## src/rtl/divider_ctrl.sv

```systemverilog
// divider_ctrl: programmable clock divider with a ready/valid divisor port.
// A new divisor takes effect only on a period boundary, so no period is ever
// truncated or stretched; a divisor offered mid-period is parked in pend_reg.
// Optional feature: define DIVIDER_CTRL_CLKOUT_EN to add the clk_out square
// wave output and its decode.
module divider_ctrl #(
  parameter int CNT_W       = 26,
  parameter int DIV_DEFAULT = 500000
) (
  input  logic             clk,
  input  logic             rst,
  input  logic             en,
  input  logic             cfg_valid,
  input  logic [CNT_W-1:0] cfg_div,
  output logic             cfg_ready,
  output logic             tick,
`ifdef DIVIDER_CTRL_CLKOUT_EN
  output logic             clk_out,
`endif
  output logic             busy,
  output logic             cfg_err
);

  typedef enum logic [1:0] {
    ST_STOP = 2'd0,
    ST_RUN  = 2'd1,
    ST_PEND = 2'd2
  } state_t;

  state_t           state_reg, state_next;
  logic [CNT_W-1:0] cnt_reg, cnt_next;
  logic [CNT_W-1:0] div_reg, div_next;
  logic [CNT_W-1:0] pend_reg, pend_next;
  logic             cfg_err_reg, cfg_err_next;

  logic             xfer;
  logic             legal;
  logic             at_wrap;

  // A divisor below 2 cannot produce a period with a distinct last cycle.
  assign xfer    = cfg_valid && cfg_ready;
  assign legal   = (cfg_div >= CNT_W'(2));
  assign at_wrap = (cnt_reg == div_reg - CNT_W'(1));

  // Outputs decode only registered state; cfg_ready depends on state alone.
  assign cfg_ready = (state_reg != ST_PEND);
  assign busy      = (state_reg != ST_STOP);
  assign tick      = busy && at_wrap;
  assign cfg_err   = cfg_err_reg;

`ifdef DIVIDER_CTRL_CLKOUT_EN
  // High for the first ceil(N/2) cycles of each period, so odd N is high longer.
  assign clk_out = busy && (cnt_reg < (div_reg - (div_reg >> 1)));
`endif

  // Register update with synchronous reset; reset discards any pending divisor.
  always_ff @(posedge clk) begin
    if (rst) begin
      state_reg   <= ST_STOP;
      cnt_reg     <= '0;
      div_reg     <= CNT_W'(DIV_DEFAULT);
      pend_reg    <= '0;
      cfg_err_reg <= 1'b0;
    end else begin
      state_reg   <= state_next;
      cnt_reg     <= cnt_next;
      div_reg     <= div_next;
      pend_reg    <= pend_next;
      cfg_err_reg <= cfg_err_next;
    end
  end

  // Next-state, counter and divisor-handover decisions.
  always_comb begin
    state_next   = state_reg;
    cnt_next     = cnt_reg;
    div_next     = div_reg;
    pend_next    = pend_reg;
    cfg_err_next = xfer && !legal;

    case (state_reg)
      ST_STOP: begin
        cnt_next = '0;
        if (xfer && legal) begin
          div_next = cfg_div;
        end
        if (en) begin
          state_next = ST_RUN;
        end
      end

      ST_RUN: begin
        if (!en) begin
          // Stopping: nothing is mid-period any more, so a divisor applies now.
          state_next = ST_STOP;
          cnt_next   = '0;
          if (xfer && legal) begin
            div_next = cfg_div;
          end
        end else begin
          cnt_next = at_wrap ? '0 : cnt_reg + CNT_W'(1);
          if (xfer && legal) begin
            if (at_wrap) begin
              div_next = cfg_div;
            end else begin
              pend_next  = cfg_div;
              state_next = ST_PEND;
            end
          end
        end
      end

      ST_PEND: begin
        if (!en) begin
          state_next = ST_STOP;
          cnt_next   = '0;
          div_next   = pend_reg;
        end else if (at_wrap) begin
          state_next = ST_RUN;
          cnt_next   = '0;
          div_next   = pend_reg;
        end else begin
          cnt_next = cnt_reg + CNT_W'(1);
        end
      end

      default: begin
        state_next = ST_STOP;
        cnt_next   = '0;
      end
    endcase
  end

endmodule

```

## config.mk

```make
export PLATFORM = asap7
export DESIGN_NAME = divider_ctrl
export DESIGN_NICKNAME = d
export VERILOG_FILES = /design/src/rtl/divider_ctrl.sv
export SDC_FILE = /design/constraint.sdc
export NUM_CORES = 1
export LEC_CHECK = 0
export BUFFER_PORTS_ARGS = -buffer_cell BUFx4_ASAP7_75t_R
export CORE_UTILIZATION = 40
export CORNER = TC
export DETAILED_ROUTE_END_ITERATION = 12
export GPL_TIMING_DRIVEN = 0
export PLACE_DENSITY = 0.66
export SYNTH_ARGS = -nofsm -noshare
export SYNTH_HDL_FRONTEND = slang
export SYNTH_SLANG_ARGS = --single-unit
```

## constraint.sdc

```tcl
# times in ps, capacitances in fF
create_clock -name clk -period 1080 [get_ports clk]
set_clock_uncertainty 10 [all_clocks]
set_input_delay 108 -clock clk [delete_from_list [all_inputs] [get_ports clk]]
set_output_delay 108 -clock clk [all_outputs]
set_load 10 [all_outputs]
```

### Word level (Yosys, flattened, before mapping)

Cells that the tools add are included.
Widths: inputs -> output; s select.

| storage, ports and cells | value |
|---|---|
| register bits after elaboration | 81 |
| latch bits | 0 |
| memory bits (writable) | 0 |
| bits in read-only memories | 0 |
| bits of input ports | 30 |
| output and inout bits | 4 |
| logic and storage cells | 47 |
| memories | 0 |

| cells by class | value |
|---|---|
| add/subtract/negate cells | 2 |
| multipliers | 0 |
| divide/modulo/power cells | 0 |
| $lt $le $gt $ge | 1 |
| equal/unequal tests | 9 |
| shift-type cells | 0 |
| mux-type cells | 14 |
| bitwise gates (word level) | 3 |
| reduce and logical (&&, ||, !) cells | 13 |

Operators with widths:

| operator | number |
|---|---|
| $mux 26 | 6 |
| $pmux 26 s3 | 1 |
| $add 26x1->26 const B | 1 |
| $eq 26x26->1 | 1 |
| $ge 26x2->1 const B | 1 |
| $sub 26x1->26 const B | 1 |
| $mux 2 | 6 |
| $ne 3x3->1 const B | 4 |
| $reduce_and 4->1 | 3 |
| $pmux 2 s3 | 1 |
| $logic_and 1x1->1 | 4 |
| $ne 2x2->1 const B | 2 |
| $reduce_or 4->1 | 1 |
| $not 1->1 | 3 |
| $reduce_bool 3->1 | 1 |
| $eq 2x1->1 const B | 1 |
| $eq 2x2->1 const B | 1 |
| $logic_not 2->1 | 1 |
| $reduce_bool 2->1 | 1 |
| $reduce_or 2->1 | 1 |
| $logic_not 1->1 | 1 |

### Logic depth before layout (Yosys ltp)

Gate-level depths: netlist (run 1).

| logic depth | value |
|---|---|
| depth after elaboration | 6 |
| depth in mapped cells | 13 |
| gate-level depth less buffers | 9 |

### Least setup slack after synthesis (run 1)

Ideal clock, no wire load.

| path | value |
|---|---|
| path type | register -> output |
| start | register div_reg[1] |
| end | output port tick |
| data arrival time | 406.6 ps |
| data required time | 962.0 ps |
| slack | 555.4 ps |
| stages on the path, launching flop included | 9 |
| path buffers | 1 |
| cells stage by stage | DFFHQNx1 > AND5x2 > AND4x2 > XNOR2x2 > OR5x1 > OR5x1 > OR5x1 > BUFx3 > AOI21x1 |

| on the way | value |
|---|---|
| word-level cells in the longest chain between the ends | 3 |

Ends and longest elaborated chain:

| what | RTL line | RTL |
|---|---|---|
| start, declared | 32 | `logic [CNT_W-1:0] div_reg, div_next;` |
| start signal, assigned | 61 | `div_reg <= CNT_W'(DIV_DEFAULT);` |
| start signal, assigned | 67 | `div_reg <= div_next;` |
| $sub 26x1->26 | 43 | `assign at_wrap = (cnt_reg == div_reg - CNT_W'(1));` |
| $eq 26x26->1 | 43 |  |
| $logic_and 1x1->1 | 48 | `assign tick = busy && at_wrap;` |
| end, declared | 16 | `output logic tick,` |

Every way passes these cells.

### Final worst setup path (run 1)

| path | value |
|---|---|
| start | register div_reg[4] |
| end | output port tick |

The elaborated chain is that of the path after synthesis.

==> results of run 1 <==
metrics by stage:
step | hold WS [ps] | power [µW] | util
floorplan | 56.8 | 132 | -
global placement | 60.0 | 140 | 0.444
detailed placement | 60.4 | 140 | 0.444
CTS | 51.4 | 201 | 0.456
global route | 49.5 | 206 | 0.456
finish | 53.1 | 201 | 0.456
power by group:
part	switching [µW]	internal [µW]
clock	31.6	32.5
combinational	16.7	20.9
sequential	5.51	93.2
total	53.8	147
how the worst max path moves through the flow:
stage | from | to | slack [ps] | cells after the start
2_1_floorplan | div_reg[1]$_SDFFE_PP0P_ | tick | 555 | 8
4_1_cts | div_reg[4]$_SDFFE_PP0P_ | tick | 450 | 9
3_3_place_gp | div_reg[4]$_SDFFE_PP0P_ | tick | 527 | 9
6_report | div_reg[4]$_SDFFE_PP0P_ | tick | 452 | 9
3_5_place_dp | div_reg[4]$_SDFFE_PP0P_ | tick | 527 | 9
5_1_grt | div_reg[16]$_SDFFE_PP1P_ | tick | 439 | 9
area by class of cell:
class	count	area, µm²
buffer	36	3.19
fill	849	92.5
clock inverter	2	0.190
timing repair buffer	33	3.37
inverter	41	1.79
tap	96	2.80
multi-input combinational	340	40.8
sequential	81	23.6
clock buffer	14	1.82
logic make-up after synthesis:
group / share of synthesized area
AOI/OAI and AO/OA: 0.258
xor gates and xnor gates: 0.0994
adders and majority gates: 0.00189
buffers and inverters: 0.0719
DFF: 0.340
and+or+nand+nor: 0.228
cells in the final DEF (no fill, tap or decap), drive strengths merged:
master and n:
AND3 30, XNOR2 33, AO22 1, NAND3 2, OR4 9, BUF 83
OA222 26, OA211 37, DFFHQN 81, AND4 19, AOI21 13, AO221 1
AND5 7, NAND2 44, AO31 1, AND2 20, NOR2 5, XOR2 10
MAJ 1, AOI211 20, OR5 8, OA21 21, INV 43, NOR3 1
OAI21 11, OR2 8, OR3 11, AO21 1
routing by layer:
metal	vias up	part of all wire	global-route usage
M7	-	0	0
M6	0	0	0
M5	0	0.018	0.0181
M4	29	0.050	0.0217
M3	154	0.51	0.153
M2	2588	0.42	0.163
M1	1925	-	-
==> run_results.csv, run 1 <==
group,metric,value,unit
grt,grt_max_degree,14,
clock_network,cts_tree,"done",
setup_path,rr_endpoint,"div_reg[18]$_SDFFE_PP1P_",
floorplan,dieArea,230,µm²
grt,grt_pass1_wl,2180,µm
logic_synthesis,yosys_warnings,1,
floorplan,io_pins,34,
sta,setup_ws,452,ps
clock_network,postCtsSetupBuffers,0,
clock_network,clockRootBuffer,"BUFx4",
drt,wl_per_cell,2.10,µm
sta,rsz0062_at_grt,"false",
logic_synthesis,synth_common_cells,"DFFHQNx1 (81), NAND2x1 (44), INVx1 (41)",
setup_path,worst_path_max_delay_cell,"DFFHQNx1",
floorplan,core-area,170,µm²
setup_path,worstPathCellList,"AND5x2 > AND4x2 > XNOR2x2 > OR5x1 > OR5x1 > OR5x1 > BUFx3 > AOI21x1 > BUFx4",
setup_path,r2r_cells,12,
placement,dpl.hpwl,1070,µm
setup_path,path_max_fanout,7,
clock_network,cts_buffers,9,
grt,grt_pass1_vias,4509,
flow_run,cap_violations,0,
setup_path,required,962,ps
outcome,outcome,"complete, no violations",
placement,port_buffers,33,
setup_path,critPathLaunchType,"flop",
setup_path,worst_setup_path_end_kind,"primary output",
clock_network,clk_path_buf_depth,2,
layout,stdcell_count,643,
worst_hold_path,holdPathStages,2,
placement,routabilityCongestion,0.509,
clock_network,htreeDepth,3,
logic_synthesis,netlist.area_leader.share,0.340,
sta,period_share,0.582,
logic_synthesis,synth_ff_type,"DFFHQNx1",
grt,grt-ovfl-total,0,
drt,routed_wirelength,1350,µm
logic_synthesis,synth_cell_type_count,34,
worst_hold_path,hp-class,"input pin to flop",
placement,place_inst,627,
drt,first_iter_violations,97,
setup_path,cpLargestDelayFamily,"simple AND/OR/NAND/NOR gates",
setup_path,critPathKind,"flop to primary output",
logic_synthesis,seq_area_frac_synth,0.340,
placement,pre_cts_ws,527,ps
sta,hold_violations,0,
floorplan,start_util,0.408,
floorplan,dieHeight,15.2,µm
drt,viasPerCell,7.30,
logic_synthesis,syn-cell-area,69.4,µm²
clock_network,cts_hold_buffers,0,
sta,tns,0,ps
grt,grt_util_all_layers,0.0736,
floorplan,placementRows,48,
layout,fin_nets,572,
power,power_density,2590,mW/mm²
setup_path,crit_arrival,510,ps
sta,max_slew_margin,0.746,
sta,period_minus_slack,628,ps
drt,drt-pass1-iter-count,3,
clock_network,clkSlewWorstSetupHoldPaths,27,ps
logic_synthesis,synth_area_leaders,"DFFHQNx1 (34%), XNOR2x2 (7.6%), OA222x2 (6.6%)",
drt,drtAntennaViolNets,0,
sta,setup_viol_count_final,0,
layout,syn_to_final_growth,11.8,%
clock_network,clk_latency,66,ps
setup_path,rrSetupSlack,526,ps
sta,worstMarginPinSlew,81.4,ps
drt,drc,0,
drt,wl_m2,566,µm
drt,route.m3.wl,689,µm
layout,final_layout_size_suffix_gt1_frac,0.450,
setup_path,cpMostUsedCell,"OR5x1",
drt,wl_m4,67,µm
logic_synthesis,syn-num-nets,528,
logic_synthesis,syn_inst,498,
setup_path,cpPeakStageDelay,81,ps
logic_synthesis,async_flop_share,0,
clock_network,clock_sinks,81,
clock_network,cts_resized,0,
floorplan,die_w,15.2,µm
worst_hold_path,min_to,"cfg_err$_SDFF_PP0_",
power,p_leak,0.0687,µW
placement,dpl-instance-area,75.5,µm²
logic_synthesis,synth_area_per_cell,0.139,µm²
layout,final_area,77.6,µm²
logic_synthesis,synth_top_cell_by_area,"DFFHQNx1",
setup_path,worst-path-buf-inv,2,
drt,vias,4696,
power,ir_worst_vdd,682,µV
setup_path,worstReg2RegStart,"div_reg[4]$_SDFFE_PP0P_",
sta,finalMaxSlewViolations,0,
worst_hold_path,min-delay-start,"cfg_valid",
layout,antennaDiodeCount,0,
sta,fmax,1.59,GHz
logic_synthesis,yosysMostFrequentCell,"DFFHQNx1",
logic_synthesis,ys_seq_elements,81,
Note: power is estimated with default switching activity, not from simulation.
==> run 2, diff against run 1 <==
--- a/config.mk
+++ b/config.mk
@@ -10,7 +10,7 @@
 export CORNER = TC
 export DETAILED_ROUTE_END_ITERATION = 12
 export GPL_TIMING_DRIVEN = 0
-export PLACE_DENSITY = 0.66
+export PLACE_DENSITY = 0.68
 export SYNTH_ARGS = -nofsm -noshare
 export SYNTH_HDL_FRONTEND = slang
 export SYNTH_SLANG_ARGS = --single-unit
==> constraint.sdc (replaced) <==
# times in ps, capacitances in fF
create_clock -name clk -period 557 [get_ports clk]
set_clock_uncertainty 10 [all_clocks]
set_input_delay 55.7 -clock clk [delete_from_list [all_inputs] [get_ports clk]]
set_output_delay 55.7 -clock clk [all_outputs]
set_load 10 [all_outputs]
==> run 2 against run 1 <==
  * Final area is 2.6% higher
  * Sequential cell count stayed put
  * Routed wire length is 1.3% higher
  * Final cell count is 3.9% higher
  * Critical path depth is 1 higher
  * Critical path type unchanged
  * Largest cell class unchanged
  * Largest power group unchanged
  * Highest routed layer unchanged
==> run_results.csv, run 2 (same netlist as run 1, synthesis figures left out) <==
group,metric,value,unit
layout,antennaDiodeCount,0,
layout,layout_commonest_cell,"DFFHQNx1",
floorplan,die_w,15.2,µm
grt,grt_pass1_wl,2230,µm
layout,final_layout_size_suffix_gt1_frac,0.486,
sta,rsz0062_at_grt,"false",
clock_network,cts_buffers,9,
clock_network,clkSlewWorstSetupHoldPaths,27,ps
placement,routabilityCongestion,0.510,
drt,drc,0,
setup_path,worst-path-buf-inv,3,
outcome,outcome,"complete, no violations",
setup_path,critPathKind,"flop to primary output",
setup_path,required,491,ps
drt,drt-pass1-iter-count,4,
setup_path,cpPeakStageDelay,57,ps
power,power_density,4770,mW/mm²
sta,worstMarginPinSlew,80.9,ps
floorplan,dieArea,230,µm²
grt,grt-ovfl-total,0,
sta,finalMaxSlewViolations,0,
sta,fmax,1.87,GHz
drt,vias,4865,
layout,fin_nets,597,
power,share_seq_of_total_power,0.498,
floorplan,core-area,170,µm²
clock_network,clk_path_buf_depth,2,
grt,grt_max_degree,14,
sta,max_slew_margin,0.747,
placement,dpl-instance-area,75.5,µm²
setup_path,crit_arrival,469,ps
power,p_total,379,µW
placement,pre_cts_ws,5.68,ps
drt,wl_per_cell,2.04,µm
setup_path,path_max_fanout,9,
clock_network,clock_sinks,81,
setup_path,worst_path_max_delay_cell,"DFFHQNx1",
sta,setup_viol_count_final,0,
floorplan,dieHeight,15.2,µm
sta,setup_ws,22.2,ps
drt,routed_wirelength,1370,µm
power,ir_worst_vdd,1220,µV
floorplan,start_util,0.408,
sta,hold_violations,0,
placement,port_buffers,33,
clock_network,cts_tree,"done",
setup_path,worst_setup_path_end_kind,"primary output",
setup_path,critPathLaunchType,"flop",
worst_hold_path,hp-class,"input pin to flop",
setup_path,cpLargestDelayFamily,"simple AND/OR/NAND/NOR gates",
power,p_comb_frac,0.217,
setup_path,worstPathCellList,"BUFx6f > AND5x2 > AND4x2 > XNOR2x2 > OR5x1 > OR5x1 > OR5x1 > BUFx6f > AOI21x1 > BUFx6f",
power,switchingPower,106,µW
sta,tns,0,ps
clock_network,htreeDepth,3,
layout,final_area,79.6,µm²
grt,grt_util_all_layers,0.0751,
placement,dpl.hpwl,1070,µm
sta,period_share,0.960,
floorplan,placementRows,48,
layout,syn_to_final_growth,14.7,%
drt,viasPerCell,7.28,
clock_network,clockRootBuffer,"BUFx4",
clock_network,clk_latency,66,ps
grt,grt_pass1_vias,4669,
drt,drtAntennaViolNets,0,
sta,period_minus_slack,535,ps
floorplan,io_pins,34,
power,p_sw_frac,0.279,
drt,first_iter_violations,121,
power,p_int,273,µW
layout,final_cell_mix,"DFFHQNx1 (76), NAND2x1 (44), INVx1 (41), BUFx4 (41), OA211x2 (37)",
flow_run,cap_violations,0,
power,p_leak,0.0722,µW
layout,nFillCells,804,
power,p_clk_frac,0.285,
## run 2: cell types whose count changed in the layout (fill, tap and decap cells not counted), sizes merged
cell / previous run / this run
INV: 43 / 44
BUF: 83 / 107
## run 2: worst paths after layout
| check | startpoint | endpoint | slack, ps | cells past startpoint |
|---|---|---|---|---|
| worst min-delay path | cfg_valid | cfg_err$_SDFF_PP0_ | 18 | 3 |
| worst max-delay path | div_reg[6]$_SDFFE_PP0P_ | tick | 22 | 10 |
| worst max register to register | cnt_reg[0]$_SDFF_PP0_ | cnt_reg[25]$_SDFF_PP0_ | 35 | 9 |
| worst min register to register | cnt_reg[4]$_SDFF_PP0_ | cnt_reg[4]$_SDFF_PP0_ | 61 | 2 |
## run 2: power groups by stage
stage                     sequential, µW  clock (µW)  combinational [µW]
after floorplan                      196           0                59.8
after global placement               199           0                72.0
after detailed placement             199           0                72.9
after CTS                            189         109                82.2
after global routing                 189         115                85.9
final                                189         108                82.3
## run 2: final cells by class
| type | instances | area (µm²) | share of cell area |
|---|---|---|---|
| Timing Repair Buffer | 58 | 5.57 | 0.0700 |
| Tap cell | 96 | 2.80 | 0.0352 |
| Inverter | 41 | 1.79 | 0.0225 |
| Buffer | 36 | 3.25 | 0.0409 |
| Clock buffer | 13 | 1.39 | 0.0174 |
| Sequential cell | 81 | 23.7 | 0.298 |
| Multi-Input combinational cell | 340 | 40.8 | 0.513 |
| Clock inverter | 3 | 0.277 | 0.00348 |
## run 2: repair_timing
action | 4_1_cts | 5_1_grt
hold endpoints to repair | 1 | 1
setup buffers | 23 | 0
hold buffers | 1 | 1
pin swaps | 1 | 3
endpoints found under the setup margin | 1 | 1
gates resized for setup | 6 | 4
## run 2: worst min-delay path, cell delays in order
cell and delay [ps]:
BUFx2 15, BUFx4 24, AND4x1 15
## run 2: layer usage
layer / vias to the layer above / part of all wire / global-route usage / wire length, µm
M1: 1975 / - / - / -
M2: 2652 / 0.41 / 0.167 / 555
M3: 208 / 0.51 / 0.156 / 702
M4: 30 / 0.056 / 0.0205 / 77
M5: 0 / 0.021 / 0.0201 / 29
M6: 0 / 0 / 0 / 0
M7: - / 0 / 0 / 0
## run 2: per-stage QoR
step,cells,utilization,hold WS [ps]
floorplan,498,-,47.8
global placement,627,0.444,59.8
detailed placement,627,0.444,61.0
CTS,667,0.467,1.19
global route,668,0.468,12.8
finish,668,0.468,17.6
